Note: the PDK is modified. The flow below ran on IHP SG13G2 with a modified .lib file, in which the cells' delays, pin capacitances and power were randomly rescaled. The results are therefore not those of the original IHP SG13G2. The other PDK files (.lef, .gds, wire RC) are unchanged.

`src/rtl/bonsai_pkg.sv`:
```
// Shared definitions for the bonsai merge-sort datapath.
// Holds the default item width, the run terminator value and the distributor FSM states.
package bonsai_pkg;

    localparam int BONSAI_DATA_W = 32;
    localparam int BONSAI_TERM   = 0;

    typedef enum logic {
        S_DATA = 1'b0,
        S_TERM = 1'b1
    } dist_state_t;

endpackage

```
`src/rtl/run_distributor.sv`:
```
// Cuts the sorted source stream into runs of RUN_LEN items plus a terminator word.
// Runs are dealt alternately to merger lanes 1 and 2; only the active lane is ever written.
module run_distributor
    import bonsai_pkg::*;
#(
    parameter int                DATA_W  = BONSAI_DATA_W,
    parameter int                RUN_LEN = 4,
    parameter logic [DATA_W-1:0] TERM    = DATA_W'(BONSAI_TERM)
) (
    input  logic              i_clk,
    input  logic              i_rst_n,
    input  logic [DATA_W-1:0] i_fifo_in,
    input  logic              i_fifo_in_empty,
    output logic              o_fifo_in_read,
    input  logic              i_fifo_1_ready,
    input  logic              i_fifo_2_ready,
    output logic              o_fifo_1_write,
    output logic              o_fifo_2_write,
    output logic [DATA_W-1:0] o_data,
    input  logic              i_flush,
    output logic [15:0]       o_runs,
    output logic              o_lane
);

    localparam int CNT_W = $clog2(RUN_LEN + 1);
    localparam logic [CNT_W-1:0] RUN_LEN_C = CNT_W'(RUN_LEN);

    dist_state_t      state, state_n;
    logic             lane, lane_n;
    logic [CNT_W-1:0] cnt, cnt_n;
    logic             flush_pend, flush_pend_n;
    logic [15:0]      runs_n;
    logic             ready_lane;
    logic             flush_any;
    logic             do_read;
    logic             do_write;

    assign ready_lane = lane ? i_fifo_2_ready : i_fifo_1_ready;
    assign flush_any  = flush_pend | i_flush;

    always_ff @(posedge i_clk or negedge i_rst_n) begin
        if (!i_rst_n) begin
            state      <= S_DATA;
            lane       <= 1'b0;
            cnt        <= '0;
            flush_pend <= 1'b0;
            o_runs     <= 16'd0;
        end else begin
            state      <= state_n;
            lane       <= lane_n;
            cnt        <= cnt_n;
            flush_pend <= flush_pend_n;
            o_runs     <= runs_n;
        end
    end

    always_comb begin
        state_n      = state;
        lane_n       = lane;
        cnt_n        = cnt;
        flush_pend_n = flush_pend;
        runs_n       = o_runs;
        do_read      = 1'b0;
        do_write     = 1'b0;
        o_data       = i_fifo_in;

        case (state)
            S_DATA: begin
                if (!i_fifo_in_empty && ready_lane) begin
                    do_read  = 1'b1;
                    do_write = 1'b1;
                    cnt_n    = cnt + CNT_W'(1);
                    if (cnt_n == RUN_LEN_C || flush_any) begin
                        state_n      = S_TERM;
                        flush_pend_n = flush_any;
                    end
                end else if (flush_any) begin
                    // A flush with nothing in the run is dropped so no empty runs are emitted.
                    if (cnt != '0) begin
                        state_n      = S_TERM;
                        flush_pend_n = 1'b1;
                    end else begin
                        flush_pend_n = 1'b0;
                    end
                end
            end

            S_TERM: begin
                o_data = TERM;
                if (ready_lane) begin
                    do_write     = 1'b1;
                    cnt_n        = '0;
                    lane_n       = ~lane;
                    runs_n       = o_runs + 16'd1;
                    flush_pend_n = 1'b0;
                    state_n      = S_DATA;
                end
            end

            default: begin
                state_n = S_DATA;
            end
        endcase
    end

    // Strobes are gated by reset directly so they drop the instant reset asserts.
    assign o_fifo_in_read = do_read & i_rst_n;
    assign o_fifo_1_write = do_write & ~lane & i_rst_n;
    assign o_fifo_2_write = do_write & lane & i_rst_n;
    assign o_lane         = lane;

endmodule

```
`config.mk`:
```
export PLATFORM = ihp-sg13g2
export DESIGN_NAME = run_distributor
export DESIGN_NICKNAME = d
export VERILOG_FILES = /design/src/rtl/bonsai_pkg.sv /design/src/rtl/run_distributor.sv
export SDC_FILE = /design/constraint.sdc
export NUM_CORES = 1
export LEC_CHECK = 0
export BUFFER_PORTS_ARGS = -buffer_cell sg13g2_buf_2
export CAP_MARGIN = 25
export CELL_PAD_IN_SITES_DETAIL_PLACEMENT = 1
export CELL_PAD_IN_SITES_GLOBAL_PLACEMENT = 1
export CORE_ASPECT_RATIO = 0.75
export CORE_MARGIN = 35
export CORE_UTILIZATION = 32
export CTS_CLUSTER_SIZE = 8
export DETAILED_ROUTE_END_ITERATION = 10
export LIB_FILES = /design/modified/sg13g2_stdcell_typ_1p20V_25C.lib
export PLACE_DENSITY_LB_ADDON = 0.1
export SYNTH_ARGS = -nofsm -noshare
export SYNTH_HDL_FRONTEND = slang
export SYNTH_SLANG_ARGS = --single-unit
```
`constraint.sdc`:
```
create_clock -name i_clk -period 0.9 [get_ports i_clk]
set_input_delay 0.18 -clock i_clk [delete_from_list [all_inputs] [get_ports i_clk]]
set_output_delay 0.18 -clock i_clk [all_outputs]
set_load 0.01 [all_outputs]
```
`ihp-sg13g2_excerpts/config.mk`:
```
# From ihp-sg13g2/config.mk (excerpt)
# A value set with ?= is a default, which the design's own settings replace.
export DONT_USE_CELLS += \
sg13g2_lgcp_1 \
sg13g2_sighold \
sg13g2_slgcp_1 \
sg13g2_dfrbp_2
export IO_PLACER_V ?= Metal2
export IO_PLACER_H ?= Metal3
export CORE_MARGIN ?= 17.5
export PLACE_DENSITY ?= 0.65
export MIN_ROUTING_LAYER    ?= Metal2
export MAX_ROUTING_LAYER    ?= Metal5
```
`ihp-sg13g2_excerpts/tech.lef`:
```
# From ihp-sg13g2/lef/sg13g2_tech.lef (excerpt)
LAYER Metal1
  TYPE ROUTING ;
  DIRECTION HORIZONTAL ;
  PITCH 0.42 ;
  WIDTH 0.16 ;
END Metal1
LAYER Metal2
  TYPE ROUTING ;
  DIRECTION VERTICAL ;
  PITCH 0.48 ;
  WIDTH 0.20 ;
END Metal2
LAYER Metal3
  TYPE ROUTING ;
  DIRECTION HORIZONTAL ;
  PITCH 0.42 ;
  WIDTH 0.20 ;
END Metal3
LAYER Metal4
  TYPE ROUTING ;
  DIRECTION VERTICAL ;
  PITCH 0.48 ;
  WIDTH 0.20 ;
END Metal4
LAYER Metal5
  TYPE ROUTING ;
  DIRECTION HORIZONTAL ;
  PITCH 0.42 ;
  WIDTH 0.20 ;
END Metal5
# From ihp-sg13g2/lef/sg13g2_stdcell.lef (excerpt)
SITE CoreSite
  CLASS CORE ;
  SIZE 0.48 BY 3.78 ;
END CoreSite
```
`ihp-sg13g2_excerpts/setRC.tcl`:
```
# From ihp-sg13g2/setRC.tcl (excerpt)
# kohm/um and pF/um, for estimates until the routed wires are extracted.
set_layer_rc -layer Metal2 -resistance 2.53519E-03 -capacitance 1.69121E-04
set_layer_rc -layer Metal3 -resistance 1.54329E-03 -capacitance 1.82832E-04
set_layer_rc -layer Metal4 -resistance 6.31424E-04 -capacitance 1.66454E-04
set_layer_rc -layer Metal5 -resistance 6.84051E-04 -capacitance 8.57431E-05
set_wire_rc -signal -resistance 2.07259E-03 -capacitance 1.73072E-04
set_wire_rc -clock -resistance 2.48603E-03 -capacitance 1.44812E-04
```
`ihp-sg13g2_excerpts/modified/cells.lib`:
```
/* Modified .lib (not the original IHP SG13G2 values) */
/* Excerpt of the modified library that the flow read. Cells: for some kinds of gate, the type with
   the most instances after synthesis (run 1). It also covers part of the worst setup path after
   layout (run 1). Delay tables are given for some arcs of that path, cut to the rows and columns
   near its slews and loads. Of an arc's conditions, only those that set its delay on the path are
   kept. The other tables are samples, cut to their first index points. Everything else is left out.
   */
/* /design/modified/sg13g2_stdcell_typ_1p20V_25C.lib (modified) */
library (sg13g2_stdcell_typ_1p20V_25C) {
  delay_model : table_lookup;
  capacitive_load_unit (1,pf);
  leakage_power_unit : "1pW";
  time_unit : "1ns";
  voltage_unit : "1V";
  input_threshold_pct_fall : 50;
  input_threshold_pct_rise : 50;
  nom_voltage : 1.2;
  output_threshold_pct_fall : 50;
  output_threshold_pct_rise : 50;
  slew_lower_threshold_pct_fall : 20;
  slew_lower_threshold_pct_rise : 20;
  slew_upper_threshold_pct_fall : 80;
  slew_upper_threshold_pct_rise : 80;
  power_lut_template (POWER_7x7ds1) {
    variable_1 : input_transition_time;
    variable_2 : total_output_net_capacitance;
  }
  lu_table_template (TIMING_DELAY_7x7ds1) {
    variable_1 : input_net_transition;
    variable_2 : total_output_net_capacitance;
  }
  power_lut_template (passive_POWER_7x1ds1) {
    variable_1 : input_transition_time;
  }
  cell (sg13g2_a21oi_1) {
    area : 9.072;
    cell_leakage_power : 59.528;
    pin (Y) {
      direction : "output";
      function : "!((A1*A2)+B1)";
      timing () {
        related_pin : "A1";
        timing_sense : negative_unate;
        timing_type : combinational;
        cell_rise (TIMING_DELAY_7x7ds1) {
          index_1 ("0.0186, 0.0966");
          index_2 ("0.001, 0.0234, 0.039");
          values ( \
            "0.0492557, 0.187638, 0.282173", \
            "0.0762802, 0.22172, 0.3167" \
          );
        }
      }
    }
    pin (A1) {
      direction : "input";
      capacitance : 0.00283308;
    }
    pin (A2) {
      direction : "input";
      capacitance : 0.00286652;
    }
    pin (B1) {
      direction : "input";
      capacitance : 0.00270559;
    }
  }
  cell (sg13g2_and2_1) {
    area : 9.072;
    pin (X) {
      direction : "output";
      function : "(A*B)";
      timing () {
        related_pin : "B";
        timing_sense : positive_unate;
        timing_type : combinational;
        cell_rise (TIMING_DELAY_7x7ds1) {
          index_1 ("0.0186, 0.0966");
          index_2 ("0.001, 0.0234");
          values ( \
            "0.0694471, 0.136913", \
            "0.0997464, 0.167986" \
          );
        }
      }
    }
    pin (A) {
      direction : "input";
      capacitance : 0.00244086;
    }
    pin (B) {
      direction : "input";
      capacitance : 0.00243468;
    }
  }
  cell (sg13g2_and4_1) {
    area : 14.5152;
    cell_leakage_power : 112.413;
    pin (X) {
      direction : "output";
      function : "(A*B*C*D)";
    }
    pin (A) {
      direction : "input";
      capacitance : 0.00227498;
    }
    pin (B) {
      direction : "input";
      capacitance : 0.00239596;
    }
    pin (C) {
      direction : "input";
      capacitance : 0.00239154;
    }
    pin (D) {
      direction : "input";
      capacitance : 0.00239918;
    }
  }
  cell (sg13g2_buf_1) {
    area : 7.2576;
    cell_leakage_power : 73.9124;
    pin (X) {
      direction : "output";
      function : "A";
    }
    pin (A) {
      direction : "input";
      capacitance : 0.00237656;
    }
  }
  cell (sg13g2_buf_2) {
    area : 9.072;
    pin (X) {
      direction : "output";
      function : "A";
      timing () {
        related_pin : "A";
        timing_sense : positive_unate;
        timing_type : combinational;
        cell_rise (TIMING_DELAY_7x7ds1) {
          index_1 ("0.0186, 0.0966");
          index_2 ("0.001, 0.0468, 0.078");
          values ( \
            "0.0532649, 0.119892, 0.161469", \
            "0.088833, 0.156487, 0.198018" \
          );
        }
      }
    }
    pin (A) {
      direction : "input";
      capacitance : 0.00275022;
    }
  }
  cell (sg13g2_dfrbpq_1) {
    area : 48.9888;
    cell_leakage_power : 484.99;
    pin (Q) {
      direction : "output";
      function : "IQ";
      timing () {
        related_pin : "CLK";
        timing_sense : non_unate;
        timing_type : rising_edge;
        cell_fall (TIMING_DELAY_7x7ds1) {
          index_1 ("0.0186, 0.0966");
          index_2 ("0.001, 0.0234");
          values ( \
            "0.132685, 0.179841", \
            "0.165029, 0.212294" \
          );
        }
      }
    }
    pin (CLK) {
      direction : "input";
      capacitance : 0.00301895;
      internal_power () {
        rise_power (passive_POWER_7x1ds1) {
          index_1 ("0.0186, 0.0966");
          values ( \
            "0.0123724, 0.0119398" \
          );
        }
      }
    }
    pin (D) {
      direction : "input";
      capacitance : 0.00154739;
    }
    pin (RESET_B) {
      direction : "input";
      capacitance : 0.00554446;
    }
    ff (IQ,IQN) {
      clear : "RESET_B'";
      clocked_on : "CLK";
      next_state : "D";
    }
  }
  cell (sg13g2_inv_1) {
    area : 5.4432;
    cell_leakage_power : 47.2524;
    pin (Y) {
      direction : "output";
      function : "!(A)";
      timing () {
        related_pin : "A";
        timing_sense : negative_unate;
        timing_type : combinational;
        cell_rise (TIMING_DELAY_7x7ds1) {
          index_1 ("0.0186, 0.0966, 0.174");
          index_2 ("0.001, 0.0234");
          values ( \
            "0.0176856, 0.0730113", \
            "0.0342567, 0.109546", \
            "0.042535, 0.138486" \
          );
        }
      }
    }
    pin (A) {
      direction : "input";
      capacitance : 0.00263805;
    }
  }
  cell (sg13g2_mux2_2) {
    area : 19.9584;
    cell_leakage_power : 176.296;
    pin (X) {
      direction : "output";
      function : "(!S*A0)+(S*A1)";
      timing () {
        related_pin : "S";
        timing_sense : negative_unate;
        timing_type : combinational;
        when : "(A0 * !A1)";
        cell_rise (TIMING_DELAY_7x7ds1) {
          index_1 ("0.0186, 0.0966");
          index_2 ("0.001, 0.0468");
          values ( \
            "0.0842127, 0.135489", \
            "0.106282, 0.157599" \
          );
        }
      }
    }
    pin (A0) {
      direction : "input";
      capacitance : 0.00263348;
    }
    pin (A1) {
      direction : "input";
      capacitance : 0.00273151;
    }
    pin (S) {
      direction : "input";
      capacitance : 0.00479007;
    }
  }
  cell (sg13g2_nand2_1) {
    area : 7.2576;
    cell_leakage_power : 68.2463;
    pin (Y) {
      direction : "output";
      function : "!(A*B)";
    }
    pin (A) {
      direction : "input";
      capacitance : 0.00277049;
    }
    pin (B) {
      direction : "input";
      capacitance : 0.002859;
    }
  }
  cell (sg13g2_nand2b_1) {
    area : 9.072;
    pin (Y) {
      direction : "output";
      function : "!(!A_N*B)";
      timing () {
        related_pin : "B";
        timing_sense : negative_unate;
        timing_type : combinational;
        cell_fall (TIMING_DELAY_7x7ds1) {
          index_1 ("0.0186, 0.0966");
          index_2 ("0.001, 0.0234");
          values ( \
            "0.0329342, 0.11528", \
            "0.0532171, 0.14613" \
          );
        }
      }
    }
    pin (A_N) {
      direction : "input";
      capacitance : 0.00215249;
    }
    pin (B) {
      direction : "input";
      capacitance : 0.00290436;
    }
  }
  cell (sg13g2_nor2_2) {
    area : 10.8864;
    pin (Y) {
      direction : "output";
      function : "!(A+B)";
      timing () {
        related_pin : "A";
        timing_sense : negative_unate;
        timing_type : combinational;
        cell_rise (TIMING_DELAY_7x7ds1) {
          index_1 ("0.0186, 0.0966, 0.174");
          index_2 ("0.001, 0.0234");
          values ( \
            "0.0413643, 0.111513", \
            "0.0658645, 0.143743", \
            "0.0783199, 0.168767" \
          );
        }
      }
    }
    pin (A) {
      direction : "input";
      capacitance : 0.00597742;
    }
    pin (B) {
      direction : "input";
      capacitance : 0.00577245;
    }
  }
  cell (sg13g2_nor2b_1) {
    area : 9.072;
    cell_leakage_power : 112.022;
    pin (Y) {
      direction : "output";
      function : "!(A+!B_N)";
      internal_power () {
        related_pin : "B_N";
        rise_power (POWER_7x7ds1) {
          index_1 ("0.0186, 0.0966, 0.174");
          index_2 ("0.001, 0.0234, 0.039");
          values ( \
            "0.00357999, 0.00371722, 0.00370742", \
            "0.00349824, 0.0036739, 0.00375077", \
            "0.00347088, 0.00363222, 0.00363782" \
          );
        }
      }
    }
    pin (A) {
      direction : "input";
      capacitance : 0.00301118;
    }
    pin (B_N) {
      direction : "input";
      capacitance : 0.00233391;
    }
  }
  cell (sg13g2_o21ai_1) {
    area : 9.072;
    cell_leakage_power : 101.312;
    pin (Y) {
      direction : "output";
      function : "!((A1+A2)*B1)";
      timing () {
        related_pin : "A1";
        timing_sense : negative_unate;
        timing_type : combinational;
        cell_rise (TIMING_DELAY_7x7ds1) {
          index_1 ("0.0186, 0.0966, 0.174");
          index_2 ("0.001, 0.0234, 0.039");
          values ( \
            "0.0401049, 0.134176, 0.19859", \
            "0.057209, 0.153619, 0.218203", \
            "0.0683304, 0.170259, 0.235079" \
          );
        }
      }
    }
    pin (A1) {
      direction : "input";
      capacitance : 0.00360756;
    }
    pin (A2) {
      direction : "input";
      capacitance : 0.00357444;
    }
    pin (B1) {
      direction : "input";
      capacitance : 0.0034343;
    }
  }
  cell (sg13g2_or2_1) {
    area : 9.072;
    cell_leakage_power : 116.044;
    pin (X) {
      direction : "output";
      function : "(A+B)";
      timing () {
        related_pin : "A";
        timing_sense : positive_unate;
        timing_type : combinational;
        cell_rise (TIMING_DELAY_7x7ds1) {
          index_1 ("0.0186, 0.0966, 0.174");
          index_2 ("0.001, 0.0234");
          values ( \
            "0.0417114, 0.0905323", \
            "0.0692125, 0.118421", \
            "0.0869478, 0.136799" \
          );
        }
      }
    }
    pin (A) {
      direction : "input";
      capacitance : 0.00229594;
    }
    pin (B) {
      direction : "input";
      capacitance : 0.00213632;
    }
  }
  cell (sg13g2_xnor2_1) {
    area : 14.5152;
    cell_leakage_power : 148.023;
    pin (Y) {
      direction : "output";
      function : "!(A^B)";
      timing () {
        related_pin : "A";
        timing_sense : non_unate;
        timing_type : combinational;
        cell_rise (TIMING_DELAY_7x7ds1) {
          index_1 ("0.0186, 0.0966");
          index_2 ("0.001, 0.0234, 0.039");
          values ( \
            "0.0407971, 0.139811, 0.20726", \
            "0.0614534, 0.163937, 0.231659" \
          );
        }
      }
      internal_power () {
        related_pin : "B";
        rise_power (POWER_7x7ds1) {
          index_1 ("0.0186, 0.0966");
          index_2 ("0.001, 0.0234, 0.039");
          values ( \
            "0.00596599, 0.0059412, 0.00580585", \
            "0.0057131, 0.00583134, 0.00580261" \
          );
        }
      }
    }
    pin (A) {
      direction : "input";
      capacitance : 0.00573423;
    }
    pin (B) {
      direction : "input";
      capacitance : 0.00519008;
    }
  }
}
```
(results with the modified .lib)
== Use of the excerpt's cells after synthesis (run 1) ==
{| class="wikitable"
|+ Instances and area
! cell type !! count !! area of all instances (µm²)
|-
| nor2b_1 || 38 || 344.7
|-
| dfrbpq_1 || 22 || 1077.8
|-
| xnor2_1 || 11 || 159.7
|-
| o21ai_1 || 10 || 90.7
|-
| nand2_1 || 8 || 58.1
|-
| and4_1 || 4 || 58.1
|-
| a21oi_1 || 4 || 36.3
|-
| buf_1 || 4 || 29.0
|-
| nand2b_1 || 3 || 27.2
|-
| inv_1 || 3 || 16.3
|-
| and2_1 || 2 || 18.1
|-
| or2_1 || 2 || 18.1
|-
| mux2_2 || 1 || 20.0
|-
| buf_2 || 1 || 9.1
|-
| other types (9) || 28 || 306.6
|-
| all cells || 141 || 2269.8
|}

== Slew, load and delay along the final worst setup path (run 1) ==
With extracted wires. A load is pins plus wire; the timer also models wire resistance, so a delay can differ from the table's value at that load.

* Path type: register to output
* Launch clock arrival: 0.1792 ns

{| class="wikitable"
|+ Arc by arc
! cell type !! pins !! edge in and out !! input wire delay (ns) !! slew at the input (ns) !! load capacitance (pF) !! cell delay (ns) !! arrival at the output (ns)
|-
| dfrbpq_1 || CLK to Q || rise to fall || 0.0000 || 0.0422 || 0.0095 || 0.1604 || 0.3396
|-
| mux2_2 || S to X || fall to rise || 0.0001 || 0.0326 || 0.0141 || 0.1028 || 0.4424
|-
| and2_1 || B to X || rise to rise || 0.0002 || 0.0321 || 0.0067 || 0.0920 || 0.5346
|-
| nand2b_1 || B to Y || rise to fall || 0.0000 || 0.0398 || 0.0112 || 0.0773 || 0.6120
|-
| nor2_2 || A to Y || fall to rise || 0.0001 || 0.0673 || 0.0052 || 0.0706 || 0.6828
|-
| buf_2 || A to X || rise to rise || 0.0001 || 0.0451 || 0.0159 || 0.0870 || 0.7698
|}

* Data arrival time: 0.7701 ns
* Data required time: 0.7200 ns
* Slack: -0.0501 ns

(results with the modified .lib)
==> reports/metrics.csv, run 1 <==
metric,value,unit
vertical die dimension,143,µm
chain of cells forming the critical path,mux2_2 -> and2_1 -> nand2b_1 -> nor2_2 -> buf_2,
fraction of final layout cells with drive strength greater than 1,55.5,%
Clock Latency Late Sink,0.18,ns
"final std cell area, no fill",3730,µm²
Routed Antenna Nets,0,
net switching share of the total power,32.1,%
x dimension of the die,167,µm
xor-xnor portion of the synthesized cell area,10.2,%
row count,18,
r2r worst-path depth,6,
maximum clock frequency,1.05,GHz
unique cell type count in the Yosys netlist,23,
pre-CTS setup slack,0.0230,ns
number of gates on the worst path with buffers counted,5,
synthesis warning total,1,
power spent charging and discharging nets,1.38,mW
well tap count,0,
TritonCTS clock tree,built,
minimum period implied by the final worst setup slack,0.950,ns
startpoint types,flop,
area enclosed by the die boundary,23900,µm²
Cell Pwr Density,1150,nW/µm²
layout overhead on the synthesized area,64.2,%
placeable core area,6600,µm²
HP Class,primary input to flop,
Boundary Pins,90,
1st-iter DRT viols,57,
filler instances,453,
clock root buffer,buf_4,
maximum buffer depth of the clock tree,2,
Initial Utilization,34.4,%
uppermost layer routed,Metal4,
fraction of power consumed by sequential logic,46.2,%
wire per inst,33.4,µm
Max-slew headroom,90.8,%
routed length on Metal2,4.86,mm
Routability Congestion,0.602,
worst endpoint data arrival time,0.77,ns
cell with the biggest individual delay on the critical path,dfrbpq_1,
Top delay family on crit path,simple AND/OR/NAND/NOR gates,
leakage power,172,nW
cell area after placement,3200,µm²
"critical path fanouts, max",2,
Setup WS post-layout,-0.0501,ns
Worst setup startpoint,o_lane$_DFFE_PN0P_,
required time at the worst-slack endpoint,0.72,ns
Post-Route WL,8.79,mm
share of power burned in combinational logic,44.9,%
overall routing resource usage,4.80,%
Avg Inst Size Synth,16.1,µm²
final setup vio count,19,
grt ovf,0,
number of antenna violations at the first check in global routing,0,
biggest cell delay along the critical path,0.16,ns
Via-to-Cell Ratio,5.21,
category of the worst setup path capture point,output port,
DR pass1 iterations,4,
number of diodes added for antenna fixing,0,
post-synthesis compound-gate area fraction,6.63,%
number of design rule violations left after detail routing,0,
total via count after detailed routing,1370,
start of the worst register-to-register path,state$_DFF_PN0_,
pin count of the biggest net entering global routing,9,
cell area after technology mapping,2270,µm²
final worst clock skew,0.00181,ns
first-pass GRT wire length,12.2,mm
failing checks,negative setup slack,
total buffers and inverters traversed by the critical path,1,
portion of total power attributed to the clock network,8.9,%
sum of net half-perimeters after detailed placement,7.52,mm
count of input and output buffers,89,
synthesis-stage register bit count,22,
main combinational cell family by area after synthesis,simple AND/OR/NAND/NOR gates,
"Reg clk slew, reported paths",0.04,ns
final net count,301,
count of final max-slew check failures,0,
max_cap viols,0,
vias in the first global route,1506,
simple-gate area share of the yosys netlist,31.3,%
category of the critical setup timing path,flop to output port,
total Metal3 wirelength after detailed routing,3.90,mm
cell internal pwr,2.92,mW
worst reg2reg endpoint,o_runs[11]$_DFFE_PN0P_,
final-report hold violation count,0,
gate count after technology mapping,141,
number of clock buffers inserted by TritonCTS,5,
# H-tree levels,2,
run status,finished with violations,
synthesized netlist net count,179,
slack of the worst reg-to-reg path,0.03,ns
clock sink count,22,
sequential share of the synthesized area,47.5,%
timing endpoint of the critical path,o_fifo_in_read,
unrepaired setup endpoints after global routing,yes,
Worst Max-Slew Pin Slew,0.230,ns
Metal4 wire length,37,µm
proportion of synthesized area in mux cells,0.879,%
fraction of the cycle the final worst path needs,106,%
Worst VDD drop,12.4,mV
pins over their fanout limit,0,
metrics by stage:
stage | TNS, ns | util, % | power, mW | hold slack [ns] | instances
floorplan | 0 | - | 2.68 | 0.222 | 141
global placement | 0 | 48.5 | 3.35 | 0.224 | 244
detailed placement | 0 | 48.5 | 3.42 | 0.229 | 244
CTS | -0.780 | 54.7 | 4.25 | 0.196 | 259
global route | -1.85 | 56.5 | 4.55 | 0.202 | 263
finish | -0.259 | 56.5 | 4.30 | 0.205 | 263
routing by layer:
| layer | up-vias | track usage [%] |
|---|---|---|
| Metal1 | 729 | - |
| Metal3 | 7 | 7.66 |
| Metal5 | - | 0 |
| Metal4 | 0 | 0 |
| Metal2 | 634 | 12.1 |
layout by cell type, fill, tap and decap left out, types with 2 or more instances in the layout:
cell	count
a21oi_1	4
and2_1	2
and3_2	3
and4_1	4
buf_1	19
buf_16	6
buf_2	96
buf_4	5
buf_8	2
dfrbpq_1	21
inv_1	3
nand2_1	8
nand2b_1	3
nand3_1	6
nand4_1	4
nor2_1	4
nor2_2	3
nor2b_1	9
nor2b_2	29
o21ai_1	10
or2_1	2
xnor2_1	11
xor2_1	5
sequential cells by signal, indices dropped and copies added, names as in the netlist:
signal / count
o_lane: 1
flush_pend: 1
o_runs: 16
state: 1
cnt: 3
layout make-up:
cell class | instances | area [µm²] | share of cell area (%)
sequential | 22 | 1080 | 29.0
multi-input combinational | 110 | 1230 | 33.0
clock buffer | 7 | 90.7 | 2.43
inverter | 3 | 16.3 | 0.438
timing repair buffer | 121 | 1310 | 35.2
power by group through the flow:
stage	logic [mW]	registers, mW	clock network, mW
floorplan	0.666	2.01	0
global placement	1.37	1.98	0
detailed placement	1.42	2.00	0
CTS	1.86	1.99	0.403
global route	2.11	2.01	0.440
finish	1.93	1.99	0.384
kinds of logic after synthesis:
logic type             after synthesis
AND/OR/NAND/NOR                     77
AO/OA/AOI/OAI                       16
multiplexers                         1
flip-flops                          22
XOR/XNOR                            16
buffers and inverters                9
worst min-delay path by stage:
| stage | start | to | slack, ns | cells past startpoint |
|---|---|---|---|---|
| 3_5_place_dp | o_runs[15]$_DFFE_PN0P_ | o_runs[15]$_DFFE_PN0P_ | 0.23 | 1 |
| 3_3_place_gp | o_runs[15]$_DFFE_PN0P_ | o_runs[15]$_DFFE_PN0P_ | 0.22 | 1 |
| 2_1_floorplan | flush_pend$_DFFE_PN0P_ | flush_pend$_DFFE_PN0P_ | 0.22 | 2 |
| 6_report | i_fifo_1_ready | o_lane$_DFFE_PN0P_ | 0.20 | 3 |
| 4_1_cts | i_fifo_1_ready | o_lane$_DFFE_PN0P_ | 0.20 | 3 |
| 5_1_grt | i_fifo_1_ready | o_lane$_DFFE_PN0P_ | 0.20 | 3 |
synthesized netlist by cell type:
cell	number	area share [%]
a21o_1	1	0.56
a21oi_1	4	1.6
a22oi_1	1	0.48
and2_1	2	0.80
and3_1	2	1.1
and3_2	1	0.56
and4_1	4	2.6
buf_1	4	1.3
buf_2	1	0.40
buf_8	1	1.0
dfrbpq_1	22	47
inv_1	3	0.72
mux2_2	1	0.88
nand2_1	8	2.6
nand2b_1	3	1.2
nand3_1	6	2.4
nand4_1	4	1.9
nor2_1	7	2.2
nor2b_1	38	15
o21ai_1	10	4.0
or2_1	2	0.80
xnor2_1	11	7.0
xor2_1	5	3.2
repair_timing:
item | CTS | global route
pin swaps | 2 | 6
gates cloned | 0 | 0
gates resized for setup | 28 | 28
endpoints found under the hold margin | 0 | 0
endpoints found under the setup margin | 35 | 41
setup buffers | 8 | 4
hold buffers | 0 | 0
worst reg2reg max path, stage by stage (launching register included):
cell,delay [ns]
dfrbpq_2,0.18
buf_2,0.08
and3_2,0.15
nand4_1,0.10
buf_2,0.12
nor2_2,0.06
xor2_1,0.08
Power figures use the tool's default switching activity.
==> run 2: changes to the inputs <==
--- a/config.mk
+++ b/config.mk
@@ -11,7 +11,7 @@
 export CELL_PAD_IN_SITES_GLOBAL_PLACEMENT = 1
 export CORE_ASPECT_RATIO = 0.75
 export CORE_MARGIN = 35
-export CORE_UTILIZATION = 32
+export CORE_UTILIZATION = 29
 export CTS_CLUSTER_SIZE = 8
 export DETAILED_ROUTE_END_ITERATION = 10
 export LIB_FILES = /design/modified/sg13g2_stdcell_typ_1p20V_25C.lib
==> constraint.sdc (replaced) <==
create_clock -name i_clk -period 0.8 [get_ports i_clk]
set_input_delay 0.16 -clock i_clk [delete_from_list [all_inputs] [get_ports i_clk]]
set_output_delay 0.16 -clock i_clk [all_outputs]
set_load 0.01 [all_outputs]
(results with the modified .lib)
==> run 2 against run 1 <==
The run still ends with negative setup slack unresolved; die area grew 5.6%; non-clock buffer count grew 21; worst hold slack lost 0.016 ns; critical path depth is the same; sequential share of layout area shrank 2.7 points; flip-flop and latch count is the same; clock power grew 16%; cell count grew 8.0%; largest cell class unchanged; highest routed layer unchanged.
==> reports/metrics.csv, run 2 (synthesis gave the netlist of run 1 again) <==
metric,value,unit,change
cell area after placement,3340,µm²,+4.4%
Total Power,5.35,mW,+24%
unrepaired setup endpoints after global routing,yes,,
number of clock buffers inserted by TritonCTS,5,,unchanged
"Reg clk slew, reported paths",0.05,ns,about the same
count of final max-slew check failures,0,,unchanged
Routability Congestion,0.505,,-16%
layout overhead on the synthesized area,81.8,%,
DR pass1 iterations,4,,unchanged
"commonest cells after routing, fill and taps aside","buf_2, buf_1, nor2b_2",,
overall routing resource usage,4.75,%,-0.050 points
required time at the worst-slack endpoint,0.64,ns,-0.08 ns
# H-tree levels,2,,unchanged
placeable core area,7310,µm²,+11%
Boundary Pins,90,,unchanged
total buffers and inverters traversed by the critical path,1,,unchanged
chain of cells forming the critical path,mux2_2 -> and2_1 -> nand2b_1 -> nor2_2 -> buf_2,,
final net count,322,,+7.0%
number of antenna violations at the first check in global routing,0,,unchanged
startpoint types,flop,,
failing checks,negative setup slack,,
row count,19,,+1
category of the worst setup path capture point,output port,,
minimum period implied by the final worst setup slack,0.943,ns,
utilization after layout,56.5,%,about the same
final setup vio count,47,,+28
maximum buffer depth of the clock tree,2,,unchanged
Top delay family on crit path,simple AND/OR/NAND/NOR gates,,
total via count after detailed routing,1453,,+6.1%
pins over their fanout limit,0,,unchanged
grt ovf,0,,unchanged
cell with the biggest individual delay on the critical path,dfrbpq_2,,
final-report hold violation count,0,,unchanged
number of design rule violations left after detail routing,0,,unchanged
"most common cell after layout, fill and taps aside",buf_2,,
Initial Utilization,31.1,%,-3.3 points
fraction of final layout cells with drive strength greater than 1,56.0,%,+0.47 points
run status,finished with violations,,
HP Class,primary input to flop,,
vias in the first global route,1593,,+5.8%
registers with the most flip-flops,"o_runs x16, cnt x3",,
Biggest register,o_runs,,
Post-Route WL,9.67,mm,+10%
vertical die dimension,147,µm,+2.6%
sum of net half-perimeters after detailed placement,7.77,mm,+3.4%
"flip-flop count of the largest register, all copies and words added",16,,unchanged
max_cap viols,0,,unchanged
1st-iter DRT viols,75,,+32%
"critical path fanouts, max",2,,unchanged
TritonCTS clock tree,built,,
pin count of the biggest net entering global routing,9,,unchanged
"final std cell area, no fill",4130,µm²,+11%
Worst VDD drop,13.1,mV,+5.7%
wire per inst,34.0,µm,+1.9%
maximum clock frequency,1.06,GHz,
Clock Latency Late Sink,0.18,ns,about the same
Via-to-Cell Ratio,5.12,,-1.8%
well tap count,0,,unchanged
pre-CTS setup slack,-0.115,ns,-0.138 ns
Routed Antenna Nets,0,,unchanged
first-pass GRT wire length,12.7,mm,+4.1%
worst endpoint data arrival time,0.78,ns,about the same
hold-fix buffer count after cts,0,,unchanged
Cell Pwr Density,1300,nW/µm²,+12%
leakage power,192,nW,+12%
fraction of the cycle the final worst path needs,118,%,
number of non-filler instances in the completed layout,284,,+8.0%
Cells after DPL,260,,+6.6%
x dimension of the die,172,µm,+2.9%
category of the critical setup timing path,flop to output port,,
biggest cell delay along the critical path,0.17,ns,about the same
clock sink count,22,,unchanged
number of diodes added for antenna fixing,0,,unchanged
Max-slew headroom,89.6,%,-1.2 points
Worst Max-Slew Pin Slew,0.261,ns,+0.0310 ns
Setup WS post-layout,-0.143,ns,-0.0927 ns
final worst clock skew,0.00599,ns,+0.00418 ns
area enclosed by the die boundary,25200,µm²,+5.6%
clock root buffer,buf_4,,
count of input and output buffers,89,,unchanged
-- run 2: cell type report --
| cell class | instances | area [µm²] |
|---|---|---|
| repair buffers | 142 | 1700 |
| clock buffers | 7 | 90.7 |
| flip-flops and latches | 22 | 1090 |
| fillers | 505 | 3180 |
| multi-input cells | 110 | 1240 |
| inverters | 3 | 16.3 |
-- run 2: routing by layer --
| layer | vias to the layer above | routed length (µm) | global-route usage (%) |
|---|---|---|---|
| Metal3 | 4 | 3230 | 6.43 |
| Metal5 | - | 0 | 0 |
| Metal2 | 682 | 6420 | 13.2 |
| Metal4 | 0 | 23 | 0 |
| Metal1 | 767 | - | - |
-- run 2: metrics by stage --
stage / hold WS [ns] / setup TNS, ns
global placement: 0.226 / -0.0960
CTS: 0.180 / -3.51
detailed placement: 0.227 / -1.76
global route: 0.194 / -5.62
floorplan: 0.222 / 0
finish: 0.189 / -3.73
-- run 2: repair_timing --
action / 4_1_cts / 5_1_grt
setup buffers: 10 / 9
hold endpoints to repair: 0 / 0
resized for setup: 37 / 44
setup endpoints to repair: 43 / 53
pin swaps: 3 / 9
gates cloned: 0 / 0
-- run 2: final timing paths --
check	start	to	slack, ns	cells after the start
setup / recovery	o_lane$_DFFE_PN0P_	o_fifo_in_read	-0.14	5
hold / removal	i_fifo_1_ready	o_lane$_DFFE_PN0P_	0.19	3
setup reg to reg	o_lane$_DFFE_PN0P_	state$_DFF_PN0_	-0.10	7
hold reg to reg	o_runs[15]$_DFFE_PN0P_	o_runs[15]$_DFFE_PN0P_	0.23	1
max in group asynchronous	i_rst_n	o_runs[5]$_DFFE_PN0P_	0.07	4
min in group asynchronous	i_rst_n	o_lane$_DFFE_PN0P_	0.21	1
-- run 2: power breakdown --
part	switching, mW	internal (mW)
registers	0.140	2.08
logic	1.34	1.34
clock network	0.263	0.184
total	1.74	3.60
-- run 2: worst reg2reg max path: cells and delay by family (launching register included) --
family                 cells  stage delay (ns)
AOI/OAI and AO/OA          3             0.28
buffers and inverters      3             0.23
DFF                        1             0.17
muxes                      1             0.12
==> run 3: changes to the inputs <==
--- a/config.mk
+++ b/config.mk
@@ -5,13 +5,14 @@
 export SDC_FILE = /design/constraint.sdc
 export NUM_CORES = 1
 export LEC_CHECK = 0
+export ABC_AREA = 1
 export BUFFER_PORTS_ARGS = -buffer_cell sg13g2_buf_2
 export CAP_MARGIN = 25
 export CELL_PAD_IN_SITES_DETAIL_PLACEMENT = 1
 export CELL_PAD_IN_SITES_GLOBAL_PLACEMENT = 1
 export CORE_ASPECT_RATIO = 0.75
 export CORE_MARGIN = 35
-export CORE_UTILIZATION = 29
+export CORE_UTILIZATION = 28
 export CTS_CLUSTER_SIZE = 8
 export DETAILED_ROUTE_END_ITERATION = 10
 export LIB_FILES = /design/modified/sg13g2_stdcell_typ_1p20V_25C.lib
(results with the modified .lib)
==> run 3 against run 2 <==
The run still ends with negative setup slack unresolved; register-to-register slack worse by 0.21 ns; count of clock-buffer cells in the layout up 1; clock skew rose by 0.0012 ns; design area down 3.4%; maximum frequency decreased by 15%; flip-flop and latch count is the same; core utilization shrank 1.4 points; global-route usage is essentially flat; critical path type is now flop to flop; critical endpoint is now o_runs[15]$_DFFE_PN0P_; largest cell class unchanged; largest power group unchanged.
==> reports/metrics.csv, run 3 <==
metric,value,unit,change
slack of the worst reg-to-reg path,-0.31,ns,-0.21 ns
1st-iter DRT viols,82,,+9.3%
Boundary Pins,90,,unchanged
library cell with the highest instance count after synthesis,nor2b_1,,
gate count after technology mapping,136,,-3.5%
category of the critical setup timing path,flop to flop,,
grt ovf,0,,unchanged
total Metal3 wirelength after detailed routing,3.69,mm,+14%
number of diodes added for antenna fixing,0,,unchanged
count of input and output buffers,89,,unchanged
placeable core area,7240,µm²,-0.94%
"critical path fanouts, max",2,,unchanged
leading post-synthesis cells by cell area,"dfrbpq_1, nor2b_1, xnor2_1, nand2_1, xor2_1",,
"most common cell after layout, fill and taps aside",buf_2,,
# H-tree levels,2,,unchanged
fraction of final layout cells with drive strength greater than 1,62.8,%,+6.8 points
sequential share of the synthesized area,50.1,%,+2.6 points
vertical die dimension,146,µm,-0.47%
total via count after detailed routing,1395,,-4.0%
pins over their fanout limit,0,,unchanged
final-report hold violation count,0,,unchanged
Clock Latency Late Sink,0.19,ns,about the same
Cell Pwr Density,1340,nW/µm²,+3.8%
number of non-filler instances in the completed layout,277,,-2.5%
cell with the biggest individual delay on the critical path,dfrbpq_2,,
"Reg clk slew, reported paths",0.04,ns,about the same
layout overhead on the synthesized area,85.2,%,
"flip-flop count of the largest register, all copies and words added",16,,unchanged
maximum buffer depth of the clock tree,2,,unchanged
Routability Congestion,0.597,,+18%
final net count,314,,-2.5%
Post-Route WL,9.46,mm,-2.2%
cell area after technology mapping,2150,µm²,-5.2%
simple-gate area share of the yosys netlist,29.3,%,-2.0 points
hold slack,0.180,ns,-0.00886 ns
proportion of synthesized area in mux cells,0,%,-0.88 points
most numerous cell on the critical path,nand4_1,,
Total Power,5.36,mW,+0.21%
proportion of netlist area held by the largest area contributor,50.1,%,+2.6 points
failing checks,negative setup slack,,
well tap count,0,,unchanged
Setup WS post-layout,-0.307,ns,-0.164 ns
DR pass1 iterations,4,,unchanged
ys flop type,dfrbpq_1,,
run status,finished with violations,,
Top delay family on crit path,simple AND/OR/NAND/NOR gates,,
Cells after DPL,252,,-3.1%
overall routing resource usage,4.77,%,+0.014 points
clock root buffer,buf_4,,
max_cap viols,0,,unchanged
biggest cell delay along the critical path,0.16,ns,about the same
synthesis warning total,1,,unchanged
"commonest cells after routing, fill and taps aside","buf_2, nor2b_2, buf_1",,
Yosys top cell by area,dfrbpq_1,,
TritonCTS clock tree,built,,
leakage power,198,nW,+3.0%
synthesized netlist net count,174,,-2.8%
synthesis-stage register bit count,22,,unchanged
final setup vio count,53,,+13%
total buffers and inverters traversed by the critical path,0,,-1
Initial Utilization,29.7,%,-1.3 points
chain of cells forming the critical path,nand3_1 -> nor2b_1 -> nand4_1 -> nor2b_2 -> nand4_1 -> nor2b_2 -> nand4_1 -> xnor2_1,,
unrepaired setup endpoints after global routing,yes,,
sum of net half-perimeters after detailed placement,7.51,mm,-3.4%
Post-synth top cells,"nor2b_1, dfrbpq_1, inv_1, xnor2_1, nand2_1",,
startpoint types,flop,,
category of the worst setup path capture point,flop,,
final worst clock skew,0.00716,ns,+0.00117 ns
HP Class,primary input to flop,,
row count,19,,unchanged
routed length on Metal2,5.75,mm,-10%
number of design rule violations left after detail routing,0,,unchanged
Metal4 wire length,23,µm,unchanged
minimum period implied by the final worst setup slack,1.11,ns,+0.164 ns
number of clock buffers inserted by TritonCTS,5,,unchanged
Biggest register,o_runs,,
post-synthesis compound-gate area fraction,3.79,%,-2.8 points
Routed Antenna Nets,0,,unchanged
required time at the worst-slack endpoint,0.89,ns,+0.25 ns
Worst Max-Slew Pin Slew,0.151,ns,-0.110 ns
unique cell type count in the Yosys netlist,21,,-8.7%
pre-CTS setup slack,-0.309,ns,-0.194 ns
area enclosed by the die boundary,25000,µm²,-1.0%
clock sink count,22,,unchanged
TNS Setup,-5.55,ns,-1.81 ns
fraction of the cycle the final worst path needs,138,%,+20 points
hold-fix buffer count after cts,0,,unchanged
Via-to-Cell Ratio,5.04,,-1.6%
first-pass GRT wire length,12.7,mm,-0.51%
pin count of the biggest net entering global routing,9,,unchanged
Avg Inst Size Synth,15.8,µm²,-1.7%
main combinational cell family by area after synthesis,simple AND/OR/NAND/NOR gates,,
Max-slew headroom,94.0,%,+4.4 points
wire per inst,34.2,µm,+0.32%
x dimension of the die,171,µm,-0.54%
vias in the first global route,1536,,-3.6%
xor-xnor portion of the synthesized cell area,11.5,%,+1.2 points
worst endpoint data arrival time,1.19,ns,+0.41 ns
count of final max-slew check failures,0,,unchanged
number of antenna violations at the first check in global routing,0,,unchanged
maximum clock frequency,0.903,GHz,-15%
registers with the most flip-flops,"o_runs x16, cnt x3",,
Worst VDD drop,14.6,mV,+11%
## run 3: cell count changes after synthesis, moves of 3 or more
cell	before	now
and4_1	4	0
nor2_1	7	4
o21ai_1	10	7
nor3_1	0	3
inv_1	3	12
## run 3: worst register-to-register path, delay by kind of cell, from the launching register on
family / cells / stage delay [ns]
XOR/XNOR: 1 / 0.09
flip-flops: 1 / 0.16
AND/OR/NAND/NOR: 7 / 0.77
## run 3: per-stage QoR
| stage | cell area (µm²) | util [%] |
|---|---|---|
| 3_3_place_gp | 3180 | 43.9 |
| 2_1_floorplan | 2160 | - |
| 6_report | 3980 | 55.0 |
| 4_1_cts | 3710 | 51.3 |
| 5_1_grt | 3980 | 55.0 |
| 3_5_place_dp | 3180 | 43.9 |
## run 3: per-layer routing
| metal | share of wire (%) | global-route usage [%] |
|---|---|---|
| Metal2 | 61 | 12.4 |
| Metal3 | 39 | 7.17 |
| Metal4 | 0.24 | 0 |
| Metal5 | 0 | 0 |
## run 3: cells by family after synthesis
| family | after synthesis |
|---|---|
| buffers and inverters | 18 |
| xor gates and xnor gates | 17 |
| and+or+nand+nor | 70 |
| AOI/OAI and AO/OA | 9 |
| DFF | 22 |
## run 3: worst paths after layout
path                                   startpoint                      to  cells past startpoint
setup / recovery            o_runs[2]$_DFFE_PN0P_  o_runs[15]$_DFFE_PN0P_                      8
hold / removal                            i_flush  flush_pend$_DFFE_PN0P_                      3
setup reg to reg            o_runs[2]$_DFFE_PN0P_  o_runs[15]$_DFFE_PN0P_                      8
hold reg to reg            o_runs[15]$_DFFE_PN0P_  o_runs[15]$_DFFE_PN0P_                      1
max in group asynchronous                 i_rst_n  flush_pend$_DFFE_PN0P_                      3
min in group asynchronous                 i_rst_n   o_runs[7]$_DFFE_PN0P_                      2
## run 3: repair_timing
item	CTS	global route
resized for setup	49	52
setup endpoints to repair	51	56
pin swaps	5	7
setup buffers	20	11
## run 3: cell type report
type / instances / area, µm²
inverters: 14 / 90.7
fillers: 508 / 3260
multi-input cells: 96 / 1130
repair buffers: 137 / 1580
flip-flops and latches: 22 / 1090
clock buffers: 8 / 98.0
## run 3: report_power, final
group / internal (mW) / switching [mW]
logic: 1.26 / 1.39
clock network: 0.193 / 0.281
registers: 2.12 / 0.112
